`src/rtl/sap_controller.sv`:
```
`default_nettype none
// ============================================================================
// Module      : sap_controller
// Description : SAP-1 style five-T-state sequencer and control-word decoder.
//               Optional macro SAP_COND_JUMP_EN enables JC (0x7) / JZ (0x8).
// Revision    : 1.0 - initial release
// ============================================================================
module sap_controller (
    input  logic        clk,
    input  logic        rst,
    input  logic        ena,
    input  logic [7:0]  instr,
    input  logic        cf_in,
    input  logic        zf_in,
    output logic [15:0] ctrl,
    output logic [2:0]  tstate,
    output logic [1:0]  flags
);

    typedef enum logic [2:0] {
        T0 = 3'd0,
        T1 = 3'd1,
        T2 = 3'd2,
        T3 = 3'd3,
        T4 = 3'd4
    } tstate_t;

    localparam int unsigned c_pc_inc     = 0;
    localparam int unsigned c_pc_out     = 1;
    localparam int unsigned c_pc_load    = 2;
    localparam int unsigned c_mar_load   = 3;
    localparam int unsigned c_ram_out    = 4;
    localparam int unsigned c_ram_in     = 5;
    localparam int unsigned c_ir_load    = 6;
    localparam int unsigned c_ir_out     = 7;
    localparam int unsigned c_a_load     = 8;
    localparam int unsigned c_a_out      = 9;
    localparam int unsigned c_b_load     = 10;
    localparam int unsigned c_alu_out    = 11;
    localparam int unsigned c_alu_sub    = 12;
    localparam int unsigned c_out_load   = 13;
    localparam int unsigned c_flags_load = 14;
    localparam int unsigned c_halt       = 15;

    localparam logic [3:0] c_op_lda = 4'h1;
    localparam logic [3:0] c_op_add = 4'h2;
    localparam logic [3:0] c_op_sub = 4'h3;
    localparam logic [3:0] c_op_sta = 4'h4;
    localparam logic [3:0] c_op_ldi = 4'h5;
    localparam logic [3:0] c_op_jmp = 4'h6;
    localparam logic [3:0] c_op_jc  = 4'h7;
    localparam logic [3:0] c_op_jz  = 4'h8;
    localparam logic [3:0] c_op_out = 4'hE;
    localparam logic [3:0] c_op_hlt = 4'hF;

    tstate_t     tstate_q, tstate_d;
    logic [1:0]  flags_q, flags_d;
    logic        halt_q, halt_d;
    logic [3:0]  w_op;
    logic [15:0] w_word;
    logic        w_unused_operand;

    assign w_op             = instr[7:4];
    assign w_unused_operand = ^instr[3:0];

    // Raw decode of the registered T-state; gating by rst/ena happens on the output.
    always_comb begin
        w_word = '0;
        if (halt_q) begin
            w_word[c_halt] = 1'b1;
        end else begin
            case (tstate_q)
                T0: begin
                    w_word[c_pc_out]   = 1'b1;
                    w_word[c_mar_load] = 1'b1;
                end
                T1: begin
                    w_word[c_ram_out] = 1'b1;
                    w_word[c_ir_load] = 1'b1;
                    w_word[c_pc_inc]  = 1'b1;
                end
                T2: begin
                    case (w_op)
                        c_op_lda, c_op_add, c_op_sub, c_op_sta: begin
                            w_word[c_ir_out]   = 1'b1;
                            w_word[c_mar_load] = 1'b1;
                        end
                        c_op_ldi: begin
                            w_word[c_ir_out] = 1'b1;
                            w_word[c_a_load] = 1'b1;
                        end
                        c_op_jmp: begin
                            w_word[c_ir_out]  = 1'b1;
                            w_word[c_pc_load] = 1'b1;
                        end
`ifdef SAP_COND_JUMP_EN
                        c_op_jc: begin
                            w_word[c_ir_out]  = flags_q[0];
                            w_word[c_pc_load] = flags_q[0];
                        end
                        c_op_jz: begin
                            w_word[c_ir_out]  = flags_q[1];
                            w_word[c_pc_load] = flags_q[1];
                        end
`endif
                        c_op_out: begin
                            w_word[c_a_out]    = 1'b1;
                            w_word[c_out_load] = 1'b1;
                        end
                        c_op_hlt: begin
                            w_word[c_halt] = 1'b1;
                        end
                        default: ;
                    endcase
                end
                T3: begin
                    case (w_op)
                        c_op_lda: begin
                            w_word[c_ram_out] = 1'b1;
                            w_word[c_a_load]  = 1'b1;
                        end
                        c_op_add, c_op_sub: begin
                            w_word[c_ram_out] = 1'b1;
                            w_word[c_b_load]  = 1'b1;
                        end
                        c_op_sta: begin
                            w_word[c_a_out]  = 1'b1;
                            w_word[c_ram_in] = 1'b1;
                        end
                        default: ;
                    endcase
                end
                T4: begin
                    if (w_op == c_op_add || w_op == c_op_sub) begin
                        w_word[c_alu_out]    = 1'b1;
                        w_word[c_a_load]     = 1'b1;
                        w_word[c_flags_load] = 1'b1;
                        w_word[c_alu_sub]    = (w_op == c_op_sub);
                    end
                end
                default: ;
            endcase
        end
    end

    assign ctrl   = (rst || !ena) ? 16'h0000 : w_word;
    assign tstate = tstate_q;
    assign flags  = flags_q;

    // HLT in T2 latches halt instead of advancing, so tstate parks at 2.
    always_comb begin
        tstate_d = tstate_q;
        flags_d  = flags_q;
        halt_d   = halt_q;
        if (ena && !halt_q) begin
            if (tstate_q == T2 && w_op == c_op_hlt) begin
                halt_d = 1'b1;
            end else begin
                if (w_word[c_flags_load]) begin
                    flags_d = {zf_in, cf_in};
                end
                case (tstate_q)
                    T0:      tstate_d = T1;
                    T1:      tstate_d = T2;
                    T2:      tstate_d = T3;
                    T3:      tstate_d = T4;
                    default: tstate_d = T0;
                endcase
            end
        end
    end

    always_ff @(posedge clk) begin
        if (rst) begin
            tstate_q <= T0;
            flags_q  <= 2'b00;
            halt_q   <= 1'b0;
        end else begin
            tstate_q <= tstate_d;
            flags_q  <= flags_d;
            halt_q   <= halt_d;
        end
    end

endmodule
`default_nettype wire
```
`config.mk`:
```
export PLATFORM = asap7
export DESIGN_NAME = sap_controller
export DESIGN_NICKNAME = d
export VERILOG_FILES = /design/src/rtl/sap_controller.sv
export SDC_FILE = /design/constraint.sdc
export NUM_CORES = 1
export LEC_CHECK = 0
export ABC_CLOCK_PERIOD_IN_PS = 420
export CORE_MARGIN = 0.75
export CORE_UTILIZATION = 45
export CORNER = BC
export DETAILED_ROUTE_END_ITERATION = 8
export DONT_BUFFER_PORTS = 1
export PLACE_DENSITY = 0.74
export RECOVER_POWER = 100
export SKIP_CTS_REPAIR_TIMING = 1
export SKIP_LAST_GASP = 1
export SYNTH_ARGS = -nofsm -noshare
export SYNTH_HDL_FRONTEND = slang
export SYNTH_SLANG_ARGS = --single-unit
```
`constraint.sdc`:
```
# times in ps, capacitances in fF
create_clock -name clk -period 420 [get_ports clk]
set_clock_uncertainty 20 [all_clocks]
set_input_delay 21 -clock clk [delete_from_list [all_inputs] [get_ports clk]]
set_output_delay 21 -clock clk [all_outputs]
set_load 10 [all_outputs]
```
; After elaboration in Yosys (flattened, before gate mapping)
; Index checks and enable logic that the tools add are counted.
[op_classes]
n_eq_ne = 12
muxes = 30
bitwise = 1
reduce_logical = 14
[op_table]
columns = op, n
row1 = $mux W1, 21
row2 = $mux W16, 1
row3 = $mux W15, 1
row4 = $eq A4 B3 Y1 const B, 3
row5 = $pmux W3 S4, 1
row6 = $eq A4 B2 Y1 const B, 2
row7 = $eq A4 B4 Y1 const B, 2
row8 = $eq A3 B2 Y1 const B, 2
row9 = $pmux W1 S2, 3
row10 = $reduce_or A6 Y1, 1
row11 = $eq A4 B1 Y1 const B, 1
row12 = $mux W2, 2
row13 = $reduce_and A2 Y1, 2
row14 = $reduce_or A4 Y1, 1
row15 = $eq A3 B1 Y1 const B, 1
row16 = $eq A3 B3 Y1 const B, 1
row17 = $logic_not A3 Y1, 1
row18 = $pmux W1 S3, 1
row19 = $reduce_and A3 Y1, 1
row20 = $reduce_or A3 Y1, 1
row21 = $logic_and A1 B1 Y1, 2
row22 = $logic_not A1 Y1, 2
row23 = $logic_or A1 B1 Y1, 2
row24 = $reduce_or A2 Y1, 1
row25 = $not A1 Y1, 1
[word_totals]
ff_bits = 6
output_inout_bits = 21
elab_cells = 60

; Longest topological paths before layout
[logic_depth]
word_depth = 6
depth_mapped = 6
mapped_depth_nobuf = 4

; Worst setup path after synthesis
; OpenSTA, ideal clock, no wires.
[synth_path]
path_type = flip-flop to output port
start = reg tstate_q[2], in the netlist tstate[2]
end = out ctrl[14]
t_arrival_ps = 198.6
setup_slack_ps = 180.4
stages_incl_launch_ff = 7
n_path_buf = 2
cell_sequence = DFFHQNx1 BUFx2 INVx1 AND3x1 AND3x1 AND2x2 BUFx2
[synth_via]
elab_chain_len = 4
[synth_lines]
columns = element, line
row1 = from (decl), 56  ; tstate_t tstate_q, tstate_d;
row2 = from (signal assigned), 179  ; tstate_q <= tstate_d;
row3 = $eq A3 B3 Y1, 72  ; case (tstate_q)
row4 = $mux W1, 72
row5 = $mux W15, 69  ; if (halt_q) begin
row6 = $mux W16, 146  ; assign ctrl = (rst || !ena) ? 16'h0000 : w_word;
row7 = to (decl), 15  ; output logic [15:0] ctrl,
; No other way between the ends.

; Final worst setup path
[layout_path]
start = reg tstate_q[0], in the netlist tstate[0]
end = out ctrl[9]
[layout_via]
elab_chain_len = 4
word_cells_on_any_way = 5
[layout_lines]
columns = element, line
row1 = $eq A3 B2 Y1, 72
row2 = $pmux W1 S2 *, 72
row3 = $mux W15 *, 69
row4 = $mux W16 *, 146
; Mark *: on every way between the ends. The rest lies on a longest branch, timed or not.

==> impl_summary.md <==
Run status
The flow ran to the end, and the final reports show no timing, DRC or antenna violations.

Setup path
The maximum fanout encountered on the critical timing path is 9. STA classifies the critical path startpoint as a register. The sort of element at the end of the critical path is an output port. The critical path data required time is between 300 and 400 ps. STA puts the critical path data arrival time at 281 ps. The critical path start-end classification is reg2out.

CTS
The clock latency on the worst-skew pair is ~26 ps. The clock transition at the registers of the reported paths is 9 ps. The number of buffers on the longest clock path is 2.

TritonCTS built the clock tree. Buffers inserted during clock tree synthesis total 3. The CTS root buffer is BUFx2. CTS built an H-tree with a depth of 1. The clock drives 6 sinks.

STA
Counting I/O delays and the setup requirement, the final critical path takes 322.0 ps. The tightest slew margin relative to the limit is 57.75%. At the pin with the least slew margin, the transition time is 135.2 ps. In the finished design, the share of the clock period the worst path needs comes to 76.67%. Setup repair after global routing left no endpoint under its margin. Summed over all failing endpoints, the final setup total negative slack is 0 ps. The hold violation total from the final report is 0. The count of pins over their slew limit came to 0. The maximum achievable frequency is 3.106 GHz. The count of endpoints failing setup in the final report is 0.

Detailed routing
Dividing the detail-routed wire length by the instance count gives 1.450 um. For this block, the via count after detailed routing is 700. The total M3 wirelength after detailed routing is 70 um. The final layout contains routed wiring with a total length of 158 um. After detailed routing, the number of vias per cell comes to 6.422.

The count of TritonRoute iterations in the first routing pass is 2. The iteration-0 DRC count of the detailed router is 16. The detailed router used layers up to and including M5. The M2 wire length is 62 um. Summed over all nets, wire length on M4 after detailed routing comes to 17 um.

The DRC violation count after routing is 0. The remaining antenna violation count is 0.

Floorplan
The floorplan step defined a die boundary enclosing 32.68 um2. The floorplan has 15 rows. The starting density of the core is 47.53%.

The number of ports placed on the die boundary is 34. After floorplanning, the core was sized to cover 16.84 um2. The die extent in y is approximately 5.7 um. The chip width is 5.717 um.

Logic synthesis
For this run, the number of Yosys warnings is 1. The post-synthesis cell type count is 24. The fraction of the yosys area taken by sequential cells is 21.86%. After synthesis the netlist holds a flip-flop and latch count of 6. The post-synth design cell area is 8.004 um2. After synthesis, the mean cell area works out to 0.1082 um2. The number of nets in the synthesized netlist is 87. Synthesis produced a netlist whose cell count is 74.

Power
IR analysis of the VDD net gives a maximum drop of 1.714 mV. The power per unit of standard cell area is roughly 6400 mW/mm2. The leakage dissipation is 5.588 nW.

Global routing
The global-route total usage across every layer is 6.046%. The largest net degree at the start of global routing is 11. The global-route wire length before repair is 259 um. The number of global-route vias before repair is 639. For this run the aggregate overflow at the end of global routing stands at 0.

Cells and area
The total area of multi-input combinational cells is a little over 5 um2. The fill cell total of the finished layout is 107. The sequential standard cell area is 1.750 um2.

The count of antenna diodes in the layout is 0. From synthesis to final layout, the design area changed by 13.30%. The share of cells above drive strength 1 is 36.71%.

The share of the core filled with cells is 53.85%. The final layout contains 94 nets.

Job
The max-cap violation count is 0.

Place
The count of port buffers added during placement is 0. The routability congestion estimate is 0.4883. The wire-length estimate of the detail-placed layout is 125.7 um.

Worst hold path
The tightest min-delay check is of the in2reg type.
kinds of logic after synthesis:
group	share of synthesized area (%)
xor gates and xnor gates	4.007
AOI/OAI and AO/OA	17.49
and+or+nand+nor	43.72
buffers and inverters	12.93
DFF	21.86
where the power goes:
part | leakage [nW] | internal (mW) | switching [mW]
Clock | 0.130 | 0.00947 | 0.00736
Combinational | 4.47 | 0.00572 | 0.0111
Sequential | 0.983 | 0.0226 | 0.00152
sequential cells by signal (all words and copies together), names as in the netlist:
signal,flops
tstate,3
flags,2
halt_q,1
synthesized netlist by cell type:
| cell | instances | area, um2 |
|---|---|---|
| OAI21x1 | 1 | 0.1166 |
| DFFHQNx1 | 6 | 1.750 |
| OR3x1 | 1 | 0.08748 |
| NOR3x1 | 1 | 0.1604 |
| XNOR2x2 | 2 | 0.3208 |
| BUFx4f | 1 | 0.1166 |
| NOR2x1 | 3 | 0.2624 |
| OR4x1 | 2 | 0.2041 |
| OA21x2 | 4 | 0.4082 |
| NAND2x1 | 2 | 0.1750 |
| INVx2 | 2 | 0.1166 |
| AND4x2 | 2 | 0.2333 |
| AND5x1 | 3 | 0.3499 |
| BUFx6f | 1 | 0.1458 |
| AND2x2 | 6 | 0.5249 |
| AND4x1 | 5 | 0.5103 |
| INVx1 | 10 | 0.4374 |
| AND3x1 | 6 | 0.5249 |
| AOI211x1 | 1 | 0.1750 |
| AO21x1 | 4 | 0.3499 |
| BUFx2 | 3 | 0.2187 |
| OA211x2 | 3 | 0.3499 |
| OR2x2 | 4 | 0.3499 |
| OR5x1 | 1 | 0.1166 |
through the flow:
stage	cell area [um2]	hold WS (ps)	worst slack, ps	instances	total power [mW]
2_1_floorplan	8.004	6.115	180.4	74	0.04077
3_3_place_gp	8.398	6.375	161.3	99	0.03994
3_5_place_dp	8.398	6.420	160.0	99	0.04007
4_1_cts	8.617	-22.12	131.7	102	0.05639
5_1_grt	9.069	3.664	91.42	109	0.05956
6_report	9.069	3.818	97.99	109	0.05774
worst paths after layout:
path	cells after the start	endpoint	slack, ps	from
setup reg to reg	3	tstate[1]	159	tstate[0]
hold / removal	3	halt_q	4	ena
setup / recovery	4	ctrl[9]	98	tstate[0]
hold reg to reg	2	tstate[1]	40	tstate[1]
worst max-delay path, stage by stage, from the launching register on:
cell	delay, ps
DFFHQNx1	56
INVx1	53
AND5x1	43
AND4x1	53
AO21x1	45
final cells by class:
type	instances	area share, %
sequential	6	19.29
tap	30	9.646
multi-input combinational	51	57.23
inverter	12	5.788
clock buffer	3	2.412
timing repair buffer	7	5.627
metal layers:
| layer | GRT usage, % | vias to the layer above |
|---|---|---|
| M3 | 11.14 | 50 |
| M4 | 3.822 | 19 |
| M5 | 2.258 | 0 |
| M6 | 0 | 0 |
| M7 | 0 | - |
| M1 | - | 270 |
| M2 | 12.36 | 361 |
cells in the final DEF (no fill, tap or decap), drive strengths merged:
cell type / count
AO21: 4
NAND2: 2
AOI211: 1
XNOR2: 2
BUF: 10
OR4: 2
OAI21: 1
AND5: 3
NOR3: 1
INV: 12
OA21: 4
OR5: 1
AND4: 7
OA211: 3
OR3: 1
OR2: 4
NOR2: 3
AND3: 6
AND2: 6
DFFHQN: 6
No activity file was read; power rests on OpenSTA's default activity.
